## config.mk

```make
export PLATFORM = ihp-sg13g2
export DESIGN_NAME = spi_slave_phy
export DESIGN_NICKNAME = d
export VERILOG_FILES = /design/src/rtl/spi_pkg.sv /design/src/rtl/spi_sync_edge.sv /design/src/rtl/spi_slave_phy.sv
export SDC_FILE = /design/constraint.sdc
export NUM_CORES = 1
export LEC_CHECK = 0
export BUFFER_PORTS_ARGS = -buffer_cell sg13g2_buf_4
export CAP_MARGIN = 40
export CELL_PAD_IN_SITES_DETAIL_PLACEMENT = 0
export CELL_PAD_IN_SITES_GLOBAL_PLACEMENT = 1
export CORE_MARGIN = 35
export CORE_UTILIZATION = 27
export DETAILED_ROUTE_END_ITERATION = 7
export GPL_TIMING_DRIVEN = 0
export PLACE_DENSITY_LB_ADDON = 0.08
export SYNTH_ARGS = -nofsm -noshare
export SYNTH_HDL_FRONTEND = slang
export SYNTH_SLANG_ARGS = --single-unit
export TNS_END_PERCENT = 10
```

## constraint.sdc

```tcl
create_clock -name clk -period 2.73 [get_ports clk]
set_input_delay 0.4095 -clock clk [delete_from_list [all_inputs] [get_ports clk]]
set_output_delay 0.4095 -clock clk [all_outputs]
set_load 0.05 [all_outputs]
```

## src/rtl/spi_pkg.sv

```systemverilog
// Shared definitions for the SPI slave front end: command codes, phy state
// encoding and the fixed SPI word width.
package spi_pkg;

  localparam int SPI_WORD_W = 8;

  localparam logic [3:0] CMD_NOP  = 4'd0;
  localparam logic [3:0] CMD_FIFO = 4'd1;
  localparam logic [3:0] CMD_RD   = 4'd2;
  localparam logic [3:0] CMD_WR   = 4'd3;

  typedef enum logic [1:0] {
    ST_IDLE     = 2'd0,
    ST_CMD_BYTE = 2'd1,
    ST_DATA     = 2'd2
  } phy_state_e;

endpackage

```

## src/rtl/spi_sync_edge.sv

```systemverilog
// N-stage synchroniser for one asynchronous input, with one-clock rise/fall
// strobes derived from the synchronised level.
module spi_sync_edge #(
  parameter int   STAGES  = 2,
  parameter logic RST_VAL = 1'b0
) (
  input  logic clk_i,
  input  logic rst_i,
  input  logic d_i,
  output logic q_o,
  output logic rise_o,
  output logic fall_o
);

  logic [STAGES-1:0] sync_q;
  logic              prev_q;

  always_ff @(posedge clk_i or posedge rst_i) begin
    if (rst_i) begin
      sync_q <= {STAGES{RST_VAL}};
      prev_q <= RST_VAL;
    end else begin
      sync_q <= {sync_q[STAGES-2:0], d_i};
      prev_q <= sync_q[STAGES-1];
    end
  end

  assign q_o    = sync_q[STAGES-1];
  assign rise_o = q_o & ~prev_q;
  assign fall_o = ~q_o & prev_q;

endmodule

```

## src/rtl/spi_slave_phy.sv

```systemverilog
// SPI mode-0 slave front end: oversampled SCK/MOSI/CS_N, MSB-first byte
// deserialiser, command-nibble decode and MISO serialiser.
module spi_slave_phy
  import spi_pkg::*;
#(
  parameter int SYNC_STAGES = 2,
  parameter int WORD_W      = SPI_WORD_W
) (
  input  logic       clk,
  input  logic       rst,
  input  logic       sck,
  input  logic       mosi,
  input  logic       cs_n,
  output logic       miso,
  output logic       miso_oe,
  output logic [3:0] CMD,
  output logic       cmd_valid,
  output logic [7:0] rx_data,
  output logic       rx_valid,
  output logic       DONE,
  input  logic [7:0] tx_data,
  output logic       tx_ack
);

  logic sck_lvl, sck_rise, sck_fall;
  logic mosi_sync, mosi_rise, mosi_fall;
  logic cs_sync, cs_rise, cs_fall;

  spi_sync_edge #(.STAGES(SYNC_STAGES), .RST_VAL(1'b0)) u_sync_sck (
    .clk_i(clk), .rst_i(rst), .d_i(sck),
    .q_o(sck_lvl), .rise_o(sck_rise), .fall_o(sck_fall)
  );

  spi_sync_edge #(.STAGES(SYNC_STAGES), .RST_VAL(1'b0)) u_sync_mosi (
    .clk_i(clk), .rst_i(rst), .d_i(mosi),
    .q_o(mosi_sync), .rise_o(mosi_rise), .fall_o(mosi_fall)
  );

  spi_sync_edge #(.STAGES(SYNC_STAGES), .RST_VAL(1'b1)) u_sync_cs (
    .clk_i(clk), .rst_i(rst), .d_i(cs_n),
    .q_o(cs_sync), .rise_o(cs_rise), .fall_o(cs_fall)
  );

  // SCK level and MOSI edges carry no information here; only SCK edges and the MOSI level do.
  logic unused_sync_outs;
  assign unused_sync_outs = ^{sck_lvl, mosi_rise, mosi_fall};

  phy_state_e        state_q, state_d;
  logic [2:0]        bit_cnt_q, bit_cnt_d;
  logic [WORD_W-1:0] rx_shift_q, rx_shift_d;
  logic [WORD_W-1:0] tx_shift_q, tx_shift_d;
  logic              skip_fall_q, skip_fall_d;
  logic [3:0]        cmd_q, cmd_d;
  logic              cmd_valid_q, cmd_valid_d;
  logic [7:0]        rx_data_q, rx_data_d;
  logic              rx_valid_q, rx_valid_d;
  logic              tx_ack_q, tx_ack_d;
  logic              miso_oe_q;

  always_comb begin
    state_d     = state_q;
    bit_cnt_d   = bit_cnt_q;
    rx_shift_d  = rx_shift_q;
    tx_shift_d  = tx_shift_q;
    skip_fall_d = skip_fall_q;
    cmd_d       = cmd_q;
    cmd_valid_d = cmd_valid_q;
    rx_data_d   = rx_data_q;
    rx_valid_d  = 1'b0;
    tx_ack_d    = 1'b0;

    // Deselect outranks everything, including a coincident SCK edge.
    if (cs_rise) begin
      state_d     = ST_IDLE;
      bit_cnt_d   = 3'd0;
      rx_shift_d  = '0;
      skip_fall_d = 1'b0;
      cmd_d       = CMD_NOP;
      cmd_valid_d = 1'b0;
    end else if (cs_fall) begin
      state_d     = ST_CMD_BYTE;
      bit_cnt_d   = 3'd0;
      rx_shift_d  = '0;
      tx_shift_d  = '0;
      skip_fall_d = 1'b0;
      cmd_d       = CMD_NOP;
      cmd_valid_d = 1'b0;
    end else if (state_q != ST_IDLE) begin
      if (sck_rise) begin
        rx_shift_d = {rx_shift_q[WORD_W-2:0], mosi_sync};
        bit_cnt_d  = bit_cnt_q + 3'd1;
        if (bit_cnt_q == 3'(SPI_WORD_W - 1)) begin
          tx_shift_d  = tx_data;
          tx_ack_d    = 1'b1;
          skip_fall_d = 1'b1;
          if (state_q == ST_CMD_BYTE) begin
            cmd_d       = rx_shift_d[3:0];
            cmd_valid_d = 1'b1;
            state_d     = ST_DATA;
          end else begin
            rx_data_d  = rx_shift_d;
            rx_valid_d = 1'b1;
          end
        end
      end else if (sck_fall) begin
        // The fall right after a load must leave the new MSB on MISO.
        if (skip_fall_q) begin
          skip_fall_d = 1'b0;
        end else begin
          tx_shift_d = {tx_shift_q[WORD_W-2:0], 1'b0};
        end
      end
    end
  end

  always_ff @(posedge clk or posedge rst) begin
    if (rst) begin
      state_q     <= ST_IDLE;
      bit_cnt_q   <= 3'd0;
      rx_shift_q  <= '0;
      tx_shift_q  <= '0;
      skip_fall_q <= 1'b0;
      cmd_q       <= CMD_NOP;
      cmd_valid_q <= 1'b0;
      rx_data_q   <= 8'd0;
      rx_valid_q  <= 1'b0;
      tx_ack_q    <= 1'b0;
      miso_oe_q   <= 1'b0;
    end else begin
      state_q     <= state_d;
      bit_cnt_q   <= bit_cnt_d;
      rx_shift_q  <= rx_shift_d;
      tx_shift_q  <= tx_shift_d;
      skip_fall_q <= skip_fall_d;
      cmd_q       <= cmd_d;
      cmd_valid_q <= cmd_valid_d;
      rx_data_q   <= rx_data_d;
      rx_valid_q  <= rx_valid_d;
      tx_ack_q    <= tx_ack_d;
      miso_oe_q   <= ~cs_sync;
    end
  end

  assign miso      = tx_shift_q[WORD_W-1];
  assign miso_oe   = miso_oe_q;
  assign CMD       = cmd_q;
  assign cmd_valid = cmd_valid_q;
  assign rx_data   = rx_data_q;
  assign rx_valid  = rx_valid_q;
  assign DONE      = rx_valid_q;
  assign tx_ack    = tx_ack_q;

endmodule

```

==> results of run 1 <==
-- cell families (layout without fill, tap and decap cells) --
kind of cell / Yosys count / after routing / share of synthesized area [%]
AOI/OAI and AO/OA: 26 / 26 / 8.06
DFF: 44 / 44 / 62.6
muxes: 15 / 15 / 7.91
and+or+nand+nor: 61 / 61 / 15.8
xor gates and xnor gates: 3 / 3 / 1.27
buffers and inverters: 18 / 74 / 4.38
-- power groups by stage --
stage                     clock network, mW  registers, mW  logic [mW]
after floorplan                           0          0.918      0.0473
after global placement                    0          0.916      0.0767
after detailed placement                  0          0.915      0.0822
after CTS                             0.279          0.904      0.0827
after global routing                  0.301          0.905      0.0892
final                                 0.267          0.904      0.0815
-- layout by cell type (no fill, tap or decap), drive strengths merged --
master	instances
dfrbpq	44
nand4	1
nor2	9
nand2b	10
a22oi	2
a221oi	7
nor3	14
nor2b	2
buf	58
o21ai	4
and3	1
nand2	22
nand3	1
nand3b	1
inv	16
a21oi	13
xnor2	3
mux2	15
-- flip-flops by register name, summed over array words and instances (netlist names) --
register	flops
rx_data	8
tx_shift_q	8
rx_shift_q	7
CMD	4
bit_cnt_q	3
state_q	2
u_sync_cs.sync_q	2
u_sync_mosi.sync_q	2
u_sync_sck.sync_q	2
DONE	1
miso_oe	1
skip_fall_q	1
tx_ack	1
u_sync_cs.prev_q	1
u_sync_sck.prev_q	1
-- worst min-delay path by stage --
stage / startpoint / end / slack, ns / cells after the start
final: u_sync_sck.sync_q[0]$_DFF_PP0_ / u_sync_sck.sync_q[1]$_DFF_PP0_ / 0.20 / 0
after global routing: u_sync_sck.sync_q[0]$_DFF_PP0_ / u_sync_sck.sync_q[1]$_DFF_PP0_ / 0.20 / 0
after CTS: u_sync_mosi.sync_q[0]$_DFF_PP0_ / u_sync_mosi.sync_q[1]$_DFF_PP0_ / 0.20 / 0
after detailed placement: u_sync_sck.sync_q[0]$_DFF_PP0_ / u_sync_sck.sync_q[1]$_DFF_PP0_ / 0.18 / 0
after global placement: u_sync_mosi.sync_q[0]$_DFF_PP0_ / u_sync_mosi.sync_q[1]$_DFF_PP0_ / 0.19 / 0
after floorplan: u_sync_cs.sync_q[0]$_DFF_PP1_ / u_sync_cs.sync_q[1]$_DFF_PP1_ / 0.18 / 0
-- layout make-up --
class                   instances  area (um2)  share of cell area [%]
multi-input cells             105        1140                    27.5
clock buffers                   9         131                    3.17
inverters                      12        65.3                    1.58
plain buffers                   6        85.3                    2.07
flip-flops and latches         44        2160                    52.3
clock inverters                 4        21.8                   0.528
repair buffers                 43         530                    12.8
-- stage by stage --
step	instance area [um2]	total power, mW	setup slack (ns)
2_1_floorplan	3440	0.965	1.34
3_3_place_gp	3880	0.993	0.950
3_5_place_dp	3970	0.997	1.07
4_1_cts	4120	1.27	1.04
5_1_grt	4120	1.29	0.929
6_report	4120	1.25	1.07
-- metal layers --
layer / track usage [%] / part of all wire (%) / vias up
Metal4: 0 / 0.42 / 0
Metal5: 0 / 0 / -
Metal1: - / - / 719
Metal3: 4.73 / 47 / 8
Metal2: 6.71 / 53 / 623
==> flow_summary.yaml, run 1 <==
status:
  status: "complete, no violations"
logic_synthesis:
  synth_fp_nets: 180
  synth_cells: 167
  ys_seq_area_share_pct: 62.6
  ys_top_cells_by_count: "dfrbpq_1, nand2_1, mux2_1"
  yosysWarnings: 1
  synth.largest_area_cell: "dfrbpq_1"
  synthTopCellsByArea: "dfrbpq_1, mux2_1, nand2_1"
  yosys.cell_count.top_type: "dfrbpq_1"
  synth.avg_cell_area_um2: 20.6
  yosys.area.top_type_share_pct: 62.6
  ys_types: 26
  synth_ff_type: "dfrbpq_1"
  syn-cell-area_um2: 3440
  ys_seq_elements: 44
power_and_ir_drop:
  peakVddDrop_uv: 1980
  power.leakage_nw: 534
  power_frac_seq_pct: 72.2
  powerDensity_nw_per_um2: 304
  switchingPower_uw: 196
  power_frac_clock_pct: 21.3
  p_comb_share_pct: 6.5
  swShare_pct: 15.6
  p_int_mw: 1.06
clock_network:
  postCtsResizedCells: 0
  holdBufCountCts: 0
  path_clk_slew_ns: 0.05
  clockBufferDepth: 2
  tritoncts: "built"
  htreeDepth: 3
  cts_made_buffers: 9
  cts_setup_buffers: 0
  cts_sinks: 44
  cts-root-buf: "buf_4"
  clock_latency_ns: 0.23
cells_and_area:
  antennaDiodeCount: 0
  fill_cells: 810
  fin_util_pct: 33.4
  final_cells: 223
  area_delta_synth_final_pct: 19.8
  drive_above_1_share_pct: 22.4
  final_nets: 234
routing:
  wl_metal3_mm: 3.10
  route.metal4.wl_um: 28
  viasPerCell: 6.05
  wirelength_mm: 6.61
  drcViolationCount: 0
  postRouteAntennaNets: 0
  num_vias: 1350
  drt_iter0_markers: 52
  wl_per_cell_um: 29.6
  drt-metal2-wl_mm: 3.48
  firstDrtPassIters: 4
placement:
  place_inst: 210
  place_congestion: 0.472
  dp_hpwl_mm: 5.17
  numPortBuffers: 30
die:
  start_util_pct: 27.8
  num_tap_cells: 0
  die-area_um2: 33500
  core_area_um2: 12400
  die_y_um: 183
  placementRows: 29
  ios: 31
  die_w_um: 183
critical_path:
  cp-start-kind: "flip-flop"
  rr_endpoint: "rx_data[0]$_DFFE_PP0P_"
  worstReg2RegStart: "u_sync_cs.sync_q[1]$_DFF_PP1_"
  crit_start: "u_sync_cs.sync_q[1]$_DFF_PP1_"
  path_class: "flip-flop to flip-flop"
  required_ns: 2.84
  worstPathArrival_ns: 1.77
  crit_end: "rx_data[0]$_DFFE_PP0P_"
  cp_slowest_cell: "mux2_1"
  worstPathMaxFanout: 8
  path_cells: "buf_8 > buf_1 > nand2b_2 > nand2_2 > buf_1 > nor3_2 > buf_8 > buf_1 > mux2_1"
  cp_common_cell: "buf_1"
  crit_path_max_incr_delay_ns: 0.22
  cp_top_family: "buffers and inverters"
  r2r_cells: 9
  path_depth: 9
  endpoint_kind: "flip-flop"
  critPathBufInv: 5
  r2r_setup_slack_ns: 1.07
grt:
  antenna_found_initial: 0
  grt_overflow_total: 0
  grt_pass1_wl_mm: 10.3
  grt_usage_pct: 2.81
  grt_start_max_net_pins: 9
  grt_pass1_vias: 1479
timing:
  final-hold-violation-count: 0
  rsz0062_at_grt: "no"
  setup_tns_ns: 0
  finalCriticalPeriod_ns: 1.66
  worst_hold_slack_ns: 0.196
  fmax_mhz: 601
  finalCritPeriodShare_pct: 61.0
  drv_fanout: 0
  final_max_slew_viol_count: 0
  setup_viol: 0
  worst_pin_slew_ns: 0.345
  slew-limit-headroom_pct: 86.2
  fin_worst_skew_ns: 0.00425
min_path:
  hp-class: "flip-flop to flip-flop"
job:
  maxCapViolCount: 0
No activity file was read; power rests on OpenSTA's default activity.
==> run 2, diff against run 1 <==
==> constraint.sdc (replaced) <==
create_clock -name clk -period 1.5 [get_ports clk]
set_input_delay 0.225 -clock clk [delete_from_list [all_inputs] [get_ports clk]]
set_output_delay 0.225 -clock clk [all_outputs]
set_load 0.05 [all_outputs]
==> run 2 against run 1 <==
Against the previous run: sequential power up 83%; core utilization grew 0.15 points; fmax grew 20%; critical path depth stayed put; largest cell class unchanged; routed wire length up 0.57%; register-to-register slack worse by 0.96 ns; setup slack got worse by 0.96 ns; design area rose by 0.44%; highest routed layer unchanged.
==> flow_summary.yaml, run 2 (synthesis gave the netlist of run 1 again) <==
routing:
  drt-metal2-wl_mm: 3.49
  wirelength_mm: 6.65
  firstDrtPassIters: 4
  wl_per_cell_um: 29.8
  num_vias: 1352
  drt_iter0_markers: 54
  viasPerCell: 6.06
  route.metal4.wl_um: 38
  drcViolationCount: 0
  postRouteAntennaNets: 0
  wl_metal3_mm: 3.12
placement:
  dp_hpwl_mm: 5.17
  numPortBuffers: 30
  dpl_cell_area_um2: 3970
  place_congestion: 0.472
grt:
  grt_overflow_total: 0
  antenna_found_initial: 0
  grt_start_max_net_pins: 9
  grt_pass1_wl_mm: 10.3
  grt_usage_pct: 2.81
  grt_pass1_vias: 1479
power_and_ir_drop:
  peakVddDrop_uv: 2710
  power.leakage_nw: 533
  powerDensity_nw_per_um2: 551
timing:
  finalCritPeriodShare_pct: 92.6
  finalCriticalPeriod_ns: 1.39
  final-hold-violation-count: 0
  drv_fanout: 0
  worst_pin_slew_ns: 0.338
  setup_viol: 0
  final_max_slew_viol_count: 0
  fin_worst_skew_ns: 0.00409
  rsz0062_at_grt: "no"
  setup_tns_ns: 0
  slew-limit-headroom_pct: 86.5
  fmax_mhz: 720
min_path:
  hp-class: "primary input to flip-flop"
  min_from: "sck"
  holdPathStages: 1
  worst_hold_path.endpoint: "u_sync_sck.sync_q[0]$_DFF_PP0_"
die:
  start_util_pct: 27.8
  die_w_um: 183
  core_area_um2: 12400
  ios: 31
  num_tap_cells: 0
  die-area_um2: 33500
  placementRows: 29
  die_y_um: 183
critical_path:
  worstPathMaxFanout: 8
  worstReg2RegStart: "u_sync_cs.sync_q[1]$_DFF_PP1_"
  worstPathArrival_ns: 1.50
  path_class: "flip-flop to flip-flop"
  r2r_setup_slack_ns: 0.11
  rr_endpoint: "rx_data[0]$_DFFE_PP0P_"
  required_ns: 1.61
  cp-start-kind: "flip-flop"
  r2r_cells: 9
  endpoint_kind: "flip-flop"
cells_and_area:
  antennaDiodeCount: 0
  area_delta_synth_final_pct: 20.3
  final_common_cell: "dfrbpq_1"
  design_area_um2: 4140
  final_cell_mix: "dfrbpq_1, buf_4, nand2_1, inv_1, mux2_1"
  drive_above_1_share_pct: 24.2
  final_nets: 234
  fin_util_pct: 33.5
clock_network:
  postCtsResizedCells: 3
  cts-root-buf: "buf_4"
  cts_made_buffers: 9
  clock_latency_ns: 0.23
  path_clk_slew_ns: 0.05
  cts_sinks: 44
  clockBufferDepth: 2
  tritoncts: "built"
  holdBufCountCts: 0
  htreeDepth: 3
  cts_setup_buffers: 0
job:
  maxCapViolCount: 0
status:
  status: "complete, no violations"
## run 2: report_power, final
group	internal, mW	switching [mW]
Sequential	1.63	0.0184
Clock	0.228	0.255
Combinational	0.0681	0.0822
Total	1.92	0.356
## run 2: how the worst max path moves through the flow
stage                                    from                        end  cells past startpoint
6_report        u_sync_cs.sync_q[1]$_DFF_PP1_     rx_data[0]$_DFFE_PP0P_                      9
3_5_place_dp    u_sync_cs.sync_q[1]$_DFF_PP1_     rx_data[0]$_DFFE_PP0P_                      9
2_1_floorplan                             rst         CMD[0]$_DFFE_PP0P_                      1
4_1_cts        u_sync_sck.sync_q[1]$_DFF_PP0_     rx_data[0]$_DFFE_PP0P_                      8
3_3_place_gp                              rst  tx_shift_q[6]$_DFFE_PP0P_                      2
5_1_grt         u_sync_cs.sync_q[1]$_DFF_PP1_     rx_data[0]$_DFFE_PP0P_                      9
## run 2: critical path, stage by stage, from the launching register on
cell      delay [ns]
dfrbpq_1        0.21
buf_8           0.09
buf_2           0.12
nand2b_2        0.13
nand2_2         0.09
buf_4           0.12
nor3_2          0.12
buf_8           0.10
buf_4           0.12
mux2_1          0.17
## run 2: final cells by class
| class | instances | area [um2] |
|---|---|---|
| repair buffers | 43 | 548 |
| multi-input cells | 105 | 1140 |
| clock inverters | 4 | 21.8 |
| fillers | 808 | 8220 |
| flip-flops and latches | 44 | 2160 |
| clock buffers | 9 | 131 |
| plain buffers | 6 | 85.3 |
| inverters | 12 | 65.3 |
## run 2: metrics by stage
step,total power [mW],hold slack [ns],worst slack [ns],instances
floorplan,1.76,0.184,0.299,167
global placement,1.81,0.185,-0.0953,197
detailed placement,1.82,0.184,-0.158,210
CTS,2.30,0.0670,0.0146,223
global route,2.36,0.0503,0.00638,223
finish,2.28,0.0834,0.111,223
## run 2: layer usage
layer | part of all wire, % | vias up | track usage (%)
Metal1 | - | 717 | -
Metal2 | 53 | 625 | 6.71
Metal3 | 47 | 10 | 4.73
Metal4 | 0.57 | 0 | 0
Metal5 | 0 | - | 0
